### config.mk
export PLATFORM = ihp-sg13g2
export DESIGN_NAME = cmul_seq_ctrl
export DESIGN_NICKNAME = d
export VERILOG_FILES = /design/src/rtl/cmul_pkg.sv /design/src/rtl/vedic8.sv /design/src/rtl/cmul_seq_ctrl.sv
export SDC_FILE = /design/constraint.sdc
export NUM_CORES = 1
export LEC_CHECK = 0
export ABC_AREA = 0
export ABC_CLOCK_PERIOD_IN_PS = 10300
export BUFFER_PORTS_ARGS = -buffer_cell sg13g2_buf_2
export CORE_UTILIZATION = 55
export DETAILED_ROUTE_END_ITERATION = 16
export GPL_TIMING_DRIVEN = 0
export PLACE_DENSITY = 0.74
export SETUP_SLACK_MARGIN = 0.1
export SLEW_MARGIN = 10
export SYNTH_ARGS = -nofsm -noshare
export SYNTH_HDL_FRONTEND = slang
export SYNTH_SLANG_ARGS = --single-unit
### constraint.sdc
create_clock -name clk -period 10.3 [get_ports clk]
set_input_delay 2.06 -clock clk [delete_from_list [all_inputs] [get_ports clk]]
set_output_delay 2.06 -clock clk [all_outputs]
set_load 0.02 [all_outputs]
### src/rtl/cmul_pkg.sv
// Shared constants, FSM/index encodings and operand bundle for the sequential complex multiplier.
// Latency: n/a (declarations only).
// Backpressure: n/a.
package cmul_pkg;

  localparam int DATA_W = 8;
  localparam int PROD_W = 16;
  localparam int ACC_W  = 17;

  // FSM state encoding
  localparam logic [1:0] S_IDLE  = 2'd0;
  localparam logic [1:0] S_MUL   = 2'd1;
  localparam logic [1:0] S_DRAIN = 2'd2;
  localparam logic [1:0] S_DONE  = 2'd3;

  // Partial-product order through the shared multiplier
  localparam logic [1:0] IDX_AC = 2'd0;  // a_re*b_re -> +re
  localparam logic [1:0] IDX_BD = 2'd1;  // a_im*b_im -> -re
  localparam logic [1:0] IDX_AD = 2'd2;  // a_re*b_im -> +im
  localparam logic [1:0] IDX_BC = 2'd3;  // a_im*b_re -> +im

  typedef struct packed {
    logic [DATA_W-1:0] a_re;
    logic [DATA_W-1:0] a_im;
    logic [DATA_W-1:0] b_re;
    logic [DATA_W-1:0] b_im;
  } operands_t;

  // Absolute value as unsigned; -128 maps to 8'h80 (=128), which is exactly what the multiplier needs.
  function automatic logic [DATA_W-1:0] magnitude(input logic [DATA_W-1:0] x);
    return x[DATA_W-1] ? ((~x) + {{(DATA_W-1){1'b0}}, 1'b1}) : x;
  endfunction

endpackage

### src/rtl/vedic8.sv
// 8x8 unsigned multiplier, Urdhva-style split into four 4x4 nibble products.
// Latency: combinational. Backpressure: none.
// Ports: a_i, b_i 8-bit unsigned operands; p_o 16-bit unsigned product.
module vedic8 (
  input  logic [7:0]  a_i,
  input  logic [7:0]  b_i,
  output logic [15:0] p_o
);

  logic [7:0] pp_ll, pp_lh, pp_hl, pp_hh;

  assign pp_ll = {4'd0, a_i[3:0]} * {4'd0, b_i[3:0]};
  assign pp_lh = {4'd0, a_i[3:0]} * {4'd0, b_i[7:4]};
  assign pp_hl = {4'd0, a_i[7:4]} * {4'd0, b_i[3:0]};
  assign pp_hh = {4'd0, a_i[7:4]} * {4'd0, b_i[7:4]};

  // Cross terms sit at nibble weight 4; outer terms concatenate directly.
  assign p_o = {pp_hh, pp_ll} + ({8'd0, pp_lh} << 4) + ({8'd0, pp_hl} << 4);

endmodule

### src/rtl/cmul_seq_ctrl.sv
// Sequential signed complex multiply over one shared vedic8; ac, bd, ad, bc partial products in turn.
// Latency: out_valid 4 cycles after acceptance (5 with CMUL_MULREG_EN, which registers the product and adds DRAIN).
// Backpressure: result and out_valid held in DONE until out_ready; in_ready only in IDLE, one cycle after handoff.
// Ports: clk, rst_n (async low); in_valid/in_ready + a_re,a_im,b_re,b_im (signed 8b);
//        out_valid/out_ready + p_re,p_im (signed 17b); busy = not IDLE.
module cmul_seq_ctrl
  import cmul_pkg::*;
(
  input  logic                     clk,
  input  logic                     rst_n,
  input  logic                     in_valid,
  output logic                     in_ready,
  input  logic [DATA_W-1:0]        a_re,
  input  logic [DATA_W-1:0]        a_im,
  input  logic [DATA_W-1:0]        b_re,
  input  logic [DATA_W-1:0]        b_im,
  output logic                     out_valid,
  input  logic                     out_ready,
  output logic signed [ACC_W-1:0]  p_re,
  output logic signed [ACC_W-1:0]  p_im,
  output logic                     busy
);

  logic [1:0]              state_q, state_d;
  logic [1:0]              idx_q, idx_d;
  operands_t               ops_q, ops_d;
  logic signed [ACC_W-1:0] p_re_q, p_re_d;
  logic signed [ACC_W-1:0] p_im_q, p_im_d;

  logic [DATA_W-1:0]       op_x, op_y;
  logic [PROD_W-1:0]       prod;
  logic                    prod_neg;

  logic [PROD_W-1:0]       acc_prod;
  logic                    acc_neg;
  logic [1:0]              acc_sel;
  logic                    acc_en;
  logic signed [ACC_W-1:0] prod_ext;
  logic signed [ACC_W-1:0] corr;

  // Operand pair for the current partial product
  always_comb begin
    case (idx_q)
      IDX_AC:  begin op_x = ops_q.a_re; op_y = ops_q.b_re; end
      IDX_BD:  begin op_x = ops_q.a_im; op_y = ops_q.b_im; end
      IDX_AD:  begin op_x = ops_q.a_re; op_y = ops_q.b_im; end
      default: begin op_x = ops_q.a_im; op_y = ops_q.b_re; end
    endcase
  end

  assign prod_neg = op_x[DATA_W-1] ^ op_y[DATA_W-1];

  vedic8 u_mul (
    .a_i (magnitude(op_x)),
    .b_i (magnitude(op_y)),
    .p_o (prod)
  );

`ifdef CMUL_MULREG_EN
  // Product stage: the accumulator sees each product one cycle after it is formed,
  // tagged with the index it was formed under.
  logic [PROD_W-1:0] prod_q;
  logic              neg_q;
  logic [1:0]        sel_q;
  logic              pvld_q;

  always_ff @(posedge clk or negedge rst_n) begin
    if (!rst_n) begin
      prod_q <= '0;
      neg_q  <= 1'b0;
      sel_q  <= IDX_AC;
      pvld_q <= 1'b0;
    end else begin
      prod_q <= prod;
      neg_q  <= prod_neg;
      sel_q  <= idx_q;
      pvld_q <= (state_q == S_MUL);
    end
  end

  assign acc_prod = prod_q;
  assign acc_neg  = neg_q;
  assign acc_sel  = sel_q;
  assign acc_en   = pvld_q;
`else
  assign acc_prod = prod;
  assign acc_neg  = prod_neg;
  assign acc_sel  = idx_q;
  assign acc_en   = (state_q == S_MUL);
`endif

  assign prod_ext = {1'b0, acc_prod};
  assign corr     = acc_neg ? -prod_ext : prod_ext;

  always_comb begin
    state_d = state_q;
    idx_d   = idx_q;
    ops_d   = ops_q;
    p_re_d  = p_re_q;
    p_im_d  = p_im_q;

    case (state_q)
      S_IDLE: begin
        if (in_valid) begin
          ops_d   = {a_re, a_im, b_re, b_im};
          p_re_d  = '0;
          p_im_d  = '0;
          idx_d   = IDX_AC;
          state_d = S_MUL;
        end
      end
      S_MUL: begin
        idx_d = idx_q + 2'd1;
        if (idx_q == IDX_BC) begin
`ifdef CMUL_MULREG_EN
          state_d = S_DRAIN;
`else
          state_d = S_DONE;
`endif
        end
      end
`ifdef CMUL_MULREG_EN
      S_DRAIN: state_d = S_DONE;
`endif
      S_DONE: begin
        if (out_ready) state_d = S_IDLE;
      end
      default: state_d = S_IDLE;
    endcase

    // Never active in IDLE, so it cannot collide with the accumulator clear above.
    if (acc_en) begin
      case (acc_sel)
        IDX_AC:  p_re_d = p_re_q + corr;
        IDX_BD:  p_re_d = p_re_q - corr;
        default: p_im_d = p_im_q + corr;
      endcase
    end
  end

  always_ff @(posedge clk or negedge rst_n) begin
    if (!rst_n) begin
      state_q <= S_IDLE;
      idx_q   <= IDX_AC;
      ops_q   <= '0;
      p_re_q  <= '0;
      p_im_q  <= '0;
    end else begin
      state_q <= state_d;
      idx_q   <= idx_d;
      ops_q   <= ops_d;
      p_re_q  <= p_re_d;
      p_im_q  <= p_im_d;
    end
  end

  assign in_ready  = (state_q == S_IDLE);
  assign out_valid = (state_q == S_DONE);
  assign busy      = (state_q != S_IDLE);
  assign p_re      = p_re_q;
  assign p_im      = p_im_q;

endmodule

======== Word level (Yosys, flattened, before mapping) ========
Index checks and enable logic that the tools add are counted.
word-level totals
  bits in registers ....................... 70
  output and inout bits ................... 37
  logic and storage cells ................. 61
cells by class
  add/subtract/negate cells ............... 9
  $mul .................................... 4
  equal/unequal tests ..................... 8
  muxes and demuxes ....................... 19
  bitwise logic cells ..................... 3
  reduce and logical (&&, ||, !) cells .... 10
operator list
  kind                                           count
  two-way mux 17 bit                             8
  adder 17 bit                                   2
  one-hot mux 17 bit (2 select lines)            1
  adder 16 x 12 -> 16 bit                        2
  multiplier 4 x 4 -> 8 bit                      4
  two-way mux 8 bit                              4
  negation 16 -> 17 bit                          1
  subtractor 17 bit                              1
  adder 8 x 1 -> 8 bit, second input constant    2
  inverter 8 bit                                 2
  two-way mux 2 bit                              4
  == test 2 bit, second input constant           3
  one-hot mux 2 bit (3 select lines)             1
  OR reduction 2 bit                             3
  == test 2 x 1 -> 1 bit, second input constant  2
  zero test 2 bit                                2
  != test 2 x 1 -> 1 bit, second input constant  2
  one-hot mux 2 bit (2 select lines)             1
  AND reduction 2 bit                            2
  nonzero test 2 bit                             2
  AND reduction 3 bit                            1
  adder 2 x 1 -> 2 bit, second input constant    1
  != test 2 bit, second input constant           1
  bitwise XOR 1 bit                              1

======== Depth between registers and ports, before layout ========
Gate-level depths: netlist (run 1).
  depth after elaboration ................. 14
  depth in mapped cells ................... 36
  gate-level depth less buffers ........... 24

======== Hierarchy ========
A second synthesis (run 1) with hierarchy kept.
second synthesis, totals
  cells, all modules ...................... 1,549
  area, all modules ....................... 18,423.6 µm²
modules (own cells, without submodules)
  module         times used  cells each  area each (µm²)  sequential area each (µm²)
  cmul_seq_ctrl  1           996         12,844.9         3,429.2
  vedic8         1           553         5,578.8          0.0

======== Least setup slack after synthesis (run 1) ========
No wires, ideal clock.
  kind .................................... reg2reg
  start ................................... reg idx_q[0], in the netlist acc_sel[0]
  end ..................................... reg p_im_q[16], in the netlist p_im[16]
  setup time .............................. 0.125 ns
  arrival time ............................ 4.258 ns
  slack ................................... 5.916 ns
  stages on the path, launching flop included .. 33
  path buffers ............................ 8
  clock period less this slack ............ 4.384 ns
  cells stage by stage .................... dfrbpq_1 > buf_8 > xor2_1 > mux2_1 > buf_1 > o21ai_1 > and3_1 > buf_4 > mux2_1 > or3_1 > buf_1 > a21o_2 > o21ai_1 > buf_4 > a21oi_2 > a221oi_1 > buf_2 > a221oi_1 > nor4_1 > nor3_1 > a221oi_1 > buf_2 > nand3_1 > a221oi_1 > and4_1 > xnor2_1 > a221oi_1 > o21ai_1 > a221oi_1 > buf_2 > and4_1 > or3_1 > nand3_1
on the way
  word-level cells in the longest chain between the ends .. 14
RTL lines
  item                                                 RTL line                                  RTL
  start, declared                                      cmul_seq_ctrl.sv:25                       logic [1:0] idx_q, idx_d;
  start signal, assigned                               cmul_seq_ctrl.sv:150                      idx_q <= idx_d;
  == test 2 bit, or another cell as far along          cmul_seq_ctrl.sv:43                       case (idx_q)
  OR reduction 2 bit (no source line)                  n/a
  two-way mux 8 bit                                    cmul_seq_ctrl.sv:43
  inverter 8 bit                                       cmul_pkg.sv:31                            return x[DATA_W-1] ? ((~x) + {{(DATA_W-1){1'b0}}, 1'b1}) : x;
  adder 8 x 1 -> 8 bit                                 cmul_pkg.sv:31
  two-way mux 8 bit                                    cmul_pkg.sv:31
  multiplier 4 x 4 -> 8 bit, on equally long branches  vedic8.sv:12, vedic8.sv:13, vedic8.sv:15
  adder 16 x 12 -> 16 bit (2 in a row)                 vedic8.sv:18                              assign p_o = {pp_hh, pp_ll} + ({8'd0, pp_lh} << 4) + ({8'd0, pp_hl} << 4);
  negation 16 -> 17 bit                                cmul_seq_ctrl.sv:93                       assign corr = acc_neg ? -prod_ext : prod_ext;
  two-way mux 17 bit                                   cmul_seq_ctrl.sv:93
  adder 17 bit                                         cmul_seq_ctrl.sv:136                      default: p_im_d = p_im_q + corr;
  two-way mux 17 bit (*)                               cmul_seq_ctrl.sv:133                      case (acc_sel)
  two-way mux 17 bit (*)                               cmul_seq_ctrl.sv:132                      if (acc_en) begin
  named net p_im_d[16]                                 cmul_seq_ctrl.sv:28                       logic signed [ACC_W-1:0] p_im_q, p_im_d;
  end signal, assigned                                 cmul_seq_ctrl.sv:153                      p_im_q <= p_im_d;
  end, declared                                        cmul_seq_ctrl.sv:28
The timed path passes the listed nets; every way through them passes the cells marked *.
A chain may end at the register's enable or synchronous reset.

======== Final worst setup path (run 1) ========
  start ................................... reg idx_q[0], in the netlist acc_sel[0]
  end ..................................... reg p_re_q[15], in the netlist p_re[15]
on the way
  word-level cells in the longest chain between the ends .. 14
RTL lines
  item                                                      RTL line                                    RTL
  == test 2 bit, or another cell as far along               cmul_seq_ctrl.sv:43
  OR reduction 2 bit (no source line)                       n/a
  two-way mux 8 bit                                         cmul_seq_ctrl.sv:43
  inverter 8 bit                                            cmul_pkg.sv:31
  adder 8 x 1 -> 8 bit                                      cmul_pkg.sv:31
  two-way mux 8 bit                                         cmul_pkg.sv:31
  multiplier 4 x 4 -> 8 bit, on equally long branches       vedic8.sv:12, vedic8.sv:13, vedic8.sv:15
  adder 16 x 12 -> 16 bit (2 in a row)                      vedic8.sv:18
  negation 16 -> 17 bit                                     cmul_seq_ctrl.sv:93
  two-way mux 17 bit                                        cmul_seq_ctrl.sv:93
  subtractor 17 bit / adder 17 bit (equally long branches)  cmul_seq_ctrl.sv:135, cmul_seq_ctrl.sv:134
  one-hot mux 17 bit (2 select lines) (*)                   cmul_seq_ctrl.sv:133
  two-way mux 17 bit (*)                                    cmul_seq_ctrl.sv:132
  named net p_re_d[15]                                      cmul_seq_ctrl.sv:27                         logic signed [ACC_W-1:0] p_re_q, p_re_d;
  end signal, assigned                                      cmul_seq_ctrl.sv:152                        p_re_q <= p_re_d;
  end, declared                                             cmul_seq_ctrl.sv:27
Marked as above.

==> impl_metrics.tcl, run 1 <==
set metrics [dict create \
    ys_top_cells_by_area "dfrbpq_1, mux2_1, o21ai_1" \
    cp-start-kind "flip-flop" \
    vias 10207 \
    tns_ns 0 \
    syn_area_per_cell_um2 12.3 \
    first_pass_iters 5 \
    routed_wl_um 39000 \
    first_global_vias 9819 \
    crit_start "acc_sel[0]" \
    layout_commonest_cell "buf_1" \
    finalHoldViolCount 0 \
    skew_ns 0.0125 \
    period_share_pct 59.8 \
    synth_cell_types 37 \
    cp.arrival_ns 6.34 \
    wl_metal3_um 16500 \
    yosys.area.top_type_share_pct 20.6 \
    post-dp-hpwl_um 31900 \
    area_delta_synth_final_pct 11.8 \
    drtIter0Drc 741 \
    ys_warn_count 1 \
    diodes 0 \
    grt-ovfl-total 0 \
    r2r_slack_ns 4.14 \
    cpMostUsedCell "buf_1" \
    drv_fanout 1 \
    cts_hold_buf 0 \
    status "complete, but fails checks" \
    htreeDepth 4 \
    final_area_um2 18600 \
    critPathRequiredTime_ns 10.48 \
    pin_count 73 \
    routed-wl-metal4_um 2730 \
    post-cts-setup-buffer-count 0 \
    cts_resized 0 \
    floorplan.die_area_um2 43600 \
    finalMaxSlewViolations 0 \
    clock_latency_ns 0.30 \
    setup_viol 0 \
    crit_slowest_cell "nor4_1" \
    hold_path_class "flip-flop to flip-flop" \
    metal2_length_um 19800 \
    critPathMaxStageDelay_ns 0.37 \
    clock-sinks 70 \
    path_max_fanout 8 \
    tapCellCount 0 \
    core_area_um2 29500 \
    synth_top_cell_by_area "dfrbpq_1" \
    final_cell_mix "buf_1, nand2_1, nor2_1" \
    clk_pin_slew_ns 0.03 \
    grtUsageTotal_pct 11.9 \
    initial_utilization_pct 56.3 \
    syn_area_um2 16600 \
    drv_cap 0 \
    cts_root_buf "buf_8" \
    num_rows 45 \
    antenna_found_initial 0 \
    port-buffer-count 72 \
    vias_per_cell 6.71 \
    crit_end "p_re[15]" \
    holdWs_ns 0.306 \
    worstMarginPinSlew_ns 0.400 \
    fin_nets 1549 \
    cts_tree "done" \
    synthFlopType "dfrbpq_1" \
    wire_per_inst_um 25.6 \
    placed_area_um2 17800 \
    critPathKind "flip-flop to flip-flop" \
    rr_endpoint "p_re[15]" \
    drcViolationCount 0 \
    numCtsBuffers 17 \
    rsz0062_at_grt "no" \
    antenna_left 0 \
    die_h_um 209 \
    synth_fp_nets 1389 \
    violations "fanout limit" \
    top_layer_used "Metal5" \
    gp_congestion 0.523 \
    grt_pass1_wl_um 61500 \
    die_w_um 209 \
    rr_startpoint "acc_sel[0]" \
    syn_inst 1353 \
    slew_headroom_pct 84.0 \
    period_minus_slack_ns 6.16 \
    worstSetupEndpointType "flip-flop" \
    yosysSeqAreaShare_pct 20.6 \
    r2r_cells 40 \
    max_freq_mhz 162 \
    drive_above_1_share_pct 9.20 \
    clock_path_buffers 2 \
    grt_max_degree 17 \
    ys_ff_latch 70 \
]
==> critical path, delay by kind of cell, from the launching register on <==
kind	cells	cell delay [ns]
buffers and inverters	16	2.17
AOI/OAI and AO/OA	13	1.88
and+or+nand+nor	6	0.87
muxes	3	0.47
xor gates and xnor gates	2	0.44
DFF	1	0.19
==> worst min-delay path by stage <==
| stage | to | cells after the start | slack, ns | from |
|---|---|---|---|---|
| finish | p_re[3] | 1 | 0.31 | p_re[3] |
| global route | p_im[9] | 1 | 0.32 | p_im[9] |
| CTS | p_re[3] | 2 | 0.31 | p_re[3] |
| detailed placement | p_re[3] | 1 | 0.30 | p_re[3] |
| global placement | p_im[9] | 2 | 0.30 | p_im[9] |
| floorplan | ops_q[27] | 1 | 0.30 | ops_q[27] |
==> metal layers <==
layer / global-route usage, % / vias up
Metal5: 0 / -
Metal4: 0.644 / 2
Metal3: 18.0 / 409
Metal2: 30.3 / 4683
Metal1: - / 5113
==> area by class of cell <==
type / instances / area [µm²]
multi-input combinational: 1095 / 11800
fill: 1607 / 10900
sequential: 70 / 3430
timing repair buffer: 141 / 1150
buffer: 127 / 1050
clock buffer: 17 / 749
inverter: 61 / 332
clock inverter: 10 / 54.4
==> kinds of logic after synthesis <==
family                 Yosys count  share of synthesized area, %
AO/OA/AOI/OAI                  339                          21.6
multiplexers                    92                          10.3
flip-flops                      70                          20.6
XOR/XNOR                       111                          9.70
AND/OR/NAND/NOR                553                          29.5
buffers and inverters          188                          8.33
==> synth_stat cells, drive strengths merged (23+ instances only) <==
cell type,instances
a21oi,86
nor3,35
a21o,36
buf,127
o21ai,122
xnor2,73
or2,23
xor2,38
a221oi,42
and2,51
inv,61
dfrbpq,70
nand2b,31
nand2,135
nand3,49
a22oi,53
mux2,90
nor2,125
==> state kept, by name, indices dropped and copies added (netlist names) <==
signal	flops
acc_sel	2
ops_q	32
p_im	17
p_re	17
state_q	2
==> metrics by stage <==
step           std cells  worst slack [ns]  utilization [%]
5_1_grt             1521              3.63             63.0
4_1_cts             1521              4.19             63.0
6_report            1521              4.14             63.0
3_3_place_gp        1425              5.03             58.6
2_1_floorplan       1353              5.92                -
3_5_place_dp        1494              4.24             60.3
Power of run 1 is not shown: default switching activity piles up to over one toggle a cycle in this logic, so the estimate is an artifact.
==> inputs of run 2 (changes only) <==
Settings changed: ABC_CLOCK_PERIOD_IN_PS 10300 to 5300, PLACE_DENSITY 0.74 to 0.76.
Clock period 10.3 ns to 5.3 ns, I/O delays scaled along.
==> run 2 against run 1 <==
The flow still finishes with violations (fanout limit). Wire length is 4.4% higher. Global-route usage decreased by 0.063 points. First-iteration DRC count increased by 7.7%. Design area is 8.1% higher. Worst hold slack improved by 0.0064 ns. Clock skew grew 0.00062 ns. Critical path type unchanged. Count of clock-buffer cells in the layout is the same. Critical path depth shrank 4. Non-clock buffer count increased by 123. Cell count up 8.1%.
==> impl_metrics.tcl, run 2 (same netlist as run 1, synthesis figures left out) <==
set metrics [dict create \
    status "complete, but fails checks" \
    violations "fanout limit" \
    die_w_um 209 \
    rsz0062_at_grt "yes" \
    pin_count 73 \
    grtUsageTotal_pct 11.9 \
    numCtsBuffers 17 \
    skew_ns 0.0131 \
    first_global_vias 9628 \
    period_share_pct 94.9 \
    floorplan.die_area_um2 43600 \
    wl_metal3_um 16800 \
    drtIter0Drc 798 \
    placed_area_um2 17800 \
    finalHoldViolCount 0 \
    period_minus_slack_ns 5.03 \
    path_max_fanout 8 \
    vias 10809 \
    routed_wl_um 40700 \
    wire_per_inst_um 24.8 \
    layout_commonest_cell "buf_1" \
    clock_latency_ns 0.31 \
    area_delta_synth_final_pct 20.9 \
    metal2_length_um 20400 \
    cts_hold_buf 0 \
    clock_path_buffers 2 \
    r2r_slack_ns 0.27 \
    num_rows 45 \
    hold_depth 1 \
    grt_pass1_wl_um 61000 \
    htreeDepth 4 \
    hold_path_end "p_im[9]" \
    critPathKind "flip-flop to flip-flop" \
    top_register "ops_q" \
    cts_root_buf "buf_8" \
    drive_above_1_share_pct 14.4 \
    largest_reg_flops 32 \
    hold_path_class "flip-flop to flip-flop" \
    max_freq_mhz 199 \
    rr_startpoint "acc_sel[0]" \
    core_area_um2 29500 \
    cp-start-kind "flip-flop" \
    drcViolationCount 0 \
    first_pass_iters 5 \
    port-buffer-count 72 \
    slew_headroom_pct 86.1 \
    fill_cells 1486 \
    grt_max_degree 17 \
    r2r_cells 36 \
    final_area_um2 20100 \
    utilization_pct 68.1 \
    gp_congestion 0.532 \
    finalMaxSlewViolations 0 \
    grt-ovfl-total 0 \
    cts_tree "done" \
    worstMarginPinSlew_ns 0.349 \
    clk_pin_slew_ns 0.03 \
    critPathRequiredTime_ns 5.47 \
    min_from "p_im[9]" \
    dpl_worst_slack_ns -0.751 \
    final_cell_mix "buf_1, buf_2, nand2_1" \
    vias_per_cell 6.57 \
    post-dp-hpwl_um 31400 \
    critPathMaxStageDelay_ns 0.24 \
    setup_viol 0 \
    rr_endpoint "p_im[16]" \
    routed-wl-metal4_um 3440 \
    drv_cap 0 \
    tapCellCount 0 \
    diodes 0 \
    cp.arrival_ns 5.21 \
    die_h_um 209 \
    holdWs_ns 0.312 \
    fin_nets 1672 \
    antenna_left 0 \
    clock-sinks 70 \
    initial_utilization_pct 56.3 \
    worstSetupEndpointType "flip-flop" \
    fin_ws_ns 0.268 \
    antenna_found_initial 0 \
    crit_slowest_cell "a221oi_1" \
    drv_fanout 1 \
]
run 2: cell count changes in the layout (fill, tap and decap cells not counted), moves of 5 or more:
cell     before  now
mux2_1       89   84
a21oi_2       9   19
buf_8         4   17
a21oi_1      77   67
nand2_2       1    7
buf_2        96  129
mux2_2        1    6
buf_4         5   17
buf_1       164  227
nand2_1     134  128
run 2: per-layer routing:
metal	global-route usage (%)	part of all wire [%]
Metal5	0	0.061
Metal4	0.450	8.5
Metal3	17.8	41
Metal2	30.6	50
run 2: repair_timing:
item / 4_1_cts / 5_1_grt
setup endpoints to repair: 12 / 10
resized for setup: 29 / 96
cloned: 0 / 0
pin swaps: 26 / 72
setup buffers: 24 / 100
run 2: final cells by class:
type                    count  area [µm²]  area share, %
clock inverters            10        54.4          0.271
repair buffers            264        2340           11.7
inverters                  61         332           1.65
flip-flops and latches     70        3430           17.1
multi-input cells        1095       12000           59.7
clock buffers              17         749           3.73
plain buffers             127        1190           5.93
run 2: how the worst max path moves through the flow:
| stage | from | to | slack (ns) | cells past startpoint |
|---|---|---|---|---|
| floorplan | acc_sel[0] | p_im[16] | 0.92 | 32 |
| global placement | acc_sel[1] | p_im[16] | 0.07 | 30 |
| detailed placement | acc_sel[0] | p_re[15] | -0.75 | 40 |
| CTS | acc_sel[0] | p_im[16] | 0.10 | 33 |
| global route | ops_q[1] | p_im[16] | -0.1 | 35 |
| finish | acc_sel[0] | p_im[16] | 0.27 | 36 |
run 2: worst max-delay path, delay by kind of cell (launching register included):
kind	cells	cell delay, ns
buffers and inverters	12	1.29
AND/OR/NAND/NOR	7	0.87
multiplexers	2	0.37
XOR/XNOR	4	0.54
flip-flops	1	0.19
AO/OA/AOI/OAI	11	1.64
run 2: through the flow:
stage / cells / TNS, ns
final: 1644 / 0
after global routing: 1644 / -0.233
after CTS: 1544 / 0
after detailed placement: 1493 / -5.69
after global placement: 1425 / 0
after floorplan: 1353 / 0
Power of run 2 is left out for the same reason.
==> inputs of run 3 (changes only) <==
Settings changed: CORE_UTILIZATION 55 to 58, PLACE_DENSITY 0.76 to 0.8.
==> run 3 against run 2 <==
The flow still finishes with violations (fanout limit). Die area is 4.3% lower. Non-clock buffer count is 13 lower. First-iteration DRC count is 17% higher. Sequential share of layout area is 0.10 points higher. Worst hold slack worse by 0.0019 ns. Sequential cell count stayed put. Clock skew is 0.0045 ns higher. Wire length is 3.0% higher. Fmax is 2.7% lower. Utilization is 2.9 points higher. Global-route usage is 0.59 points higher. Critical path type unchanged.
==> impl_metrics.tcl, run 3 (same netlist as run 1, synthesis figures left out) <==
set metrics [dict create \
    post-dp-hpwl_um 31700 \
    die_w_um 204 \
    period_minus_slack_ns 5.17 \
    cp-start-kind "flip-flop" \
    tapCellCount 0 \
    clk_pin_slew_ns 0.03 \
    num_rows 44 \
    drv_fanout 1 \
    grt_pass1_wl_um 61900 \
    violations "fanout limit" \
    final_cell_mix "buf_1, buf_2, nand2_1" \
    core_area_um2 28100 \
    skew_ns 0.0177 \
    drtIter0Drc 932 \
    first_pass_iters 5 \
    routed_wl_um 41900 \
    rsz0062_at_grt "yes" \
    status "complete, but fails checks" \
    slew_headroom_pct 83.5 \
    drive_above_1_share_pct 15.1 \
    htreeDepth 4 \
    rr_startpoint "ops_q[16]" \
    wire_per_inst_um 25.7 \
    critical_path_buf_inv_count 15 \
    drcViolationCount 0 \
    max_freq_mhz 193 \
    gp_congestion 0.514 \
    worstSetupEndpointType "flip-flop" \
    port-buffer-count 72 \
    initial_utilization_pct 59.1 \
    cts_tree "done" \
    critPathRequiredTime_ns 5.46 \
    clock_path_buffers 2 \
    first_global_vias 9706 \
    finalMaxSlewViolations 0 \
    final_cells 1631 \
    clock_latency_ns 0.31 \
    cp_top_family "compound AO/OA/AOI/OAI gates" \
    pin_count 73 \
    dp.cells 1493 \
    vias 11056 \
    grt-ovfl-total 0 \
    antenna_left 0 \
    top_register "ops_q" \
    worstMarginPinSlew_ns 0.414 \
    fin_nets 1659 \
    cts_hold_buf 0 \
    min_from "p_im[9]" \
    critPathKind "flip-flop to flip-flop" \
    grtUsageTotal_pct 12.4 \
    utilization_pct 71.0 \
    finalHoldViolCount 0 \
    period_share_pct 97.6 \
    critPathMaxStageDelay_ns 0.28 \
    vias_per_cell 6.78 \
    area_delta_synth_final_pct 20.2 \
    clock-sinks 70 \
    crit_slowest_cell "a221oi_1" \
    cp.arrival_ns 5.33 \
    antenna_found_initial 0 \
    drv_cap 0 \
    layout_commonest_cell "buf_1" \
    diodes 0 \
    numCtsBuffers 17 \
    largest_reg_flops 32 \
    hold_path_class "flip-flop to flip-flop" \
    grt_max_degree 17 \
    floorplan.die_area_um2 41700 \
    crit_start "ops_q[16]" \
    die_h_um 204 \
    path_max_fanout 8 \
    cts_root_buf "buf_8" \
    setup_viol 0 \
]
run 3: per-stage QoR:
step	hold slack (ns)	instance area, µm²	setup slack (ns)	TNS [ns]
2_1_floorplan	0.299	16600	0.916	0
3_3_place_gp	0.299	17300	0.0608	0
3_5_place_dp	0.300	17800	-0.753	-5.39
4_1_cts	0.311	18900	0.0988	0
5_1_grt	0.326	20000	-0.133	-0.332
6_report	0.310	20000	0.129	0
run 3: layout make-up:
| type | count | area (µm²) |
|---|---|---|
| inverter | 61 | 332 |
| fill | 1349 | 8140 |
| clock inverter | 10 | 54.4 |
| timing repair buffer | 251 | 2260 |
| buffer | 127 | 1140 |
| sequential | 70 | 3430 |
| clock buffer | 17 | 749 |
| multi-input combinational | 1095 | 12000 |
run 3: path summary, 6_finish.rpt:
path	endpoint	slack [ns]	cells after the start
max in group asynchronous	ops_q[1]	3.32	5
min in group asynchronous	ops_q[2]	1.19	2
hold / removal	p_im[9]	0.31	1
hold reg to reg	p_im[9]	0.31	1
setup / recovery	p_im[15]	0.13	38
setup reg to reg	p_im[15]	0.13	38
run 3: worst register-to-register path: cells and delay by family (launching register included):
kind | cells | stage delay (ns)
AOI/OAI and AO/OA | 12 | 1.93
buffers and inverters | 15 | 1.75
and+or+nand+nor | 9 | 0.91
xor gates and xnor gates | 2 | 0.29
DFF | 1 | 0.17
run 3: what timing repair did:
item | in CTS | in global routing
endpoints found under the hold margin | 0 | 0
resized for setup | 33 | 86
pin swaps | 29 | 76
setup buffers | 36 | 75
endpoints found under the setup margin | 12 | 10
run 3: layer usage:
layer   track usage, %  wire, µm  vias to the layer above
Metal1               -         -                     5331
Metal2            32.3     20500                     5011
Metal3            18.1     16900                      701
Metal4            1.02      4400                       13
Metal5               0       124                        -
Power of run 3 is left out for the same reason.
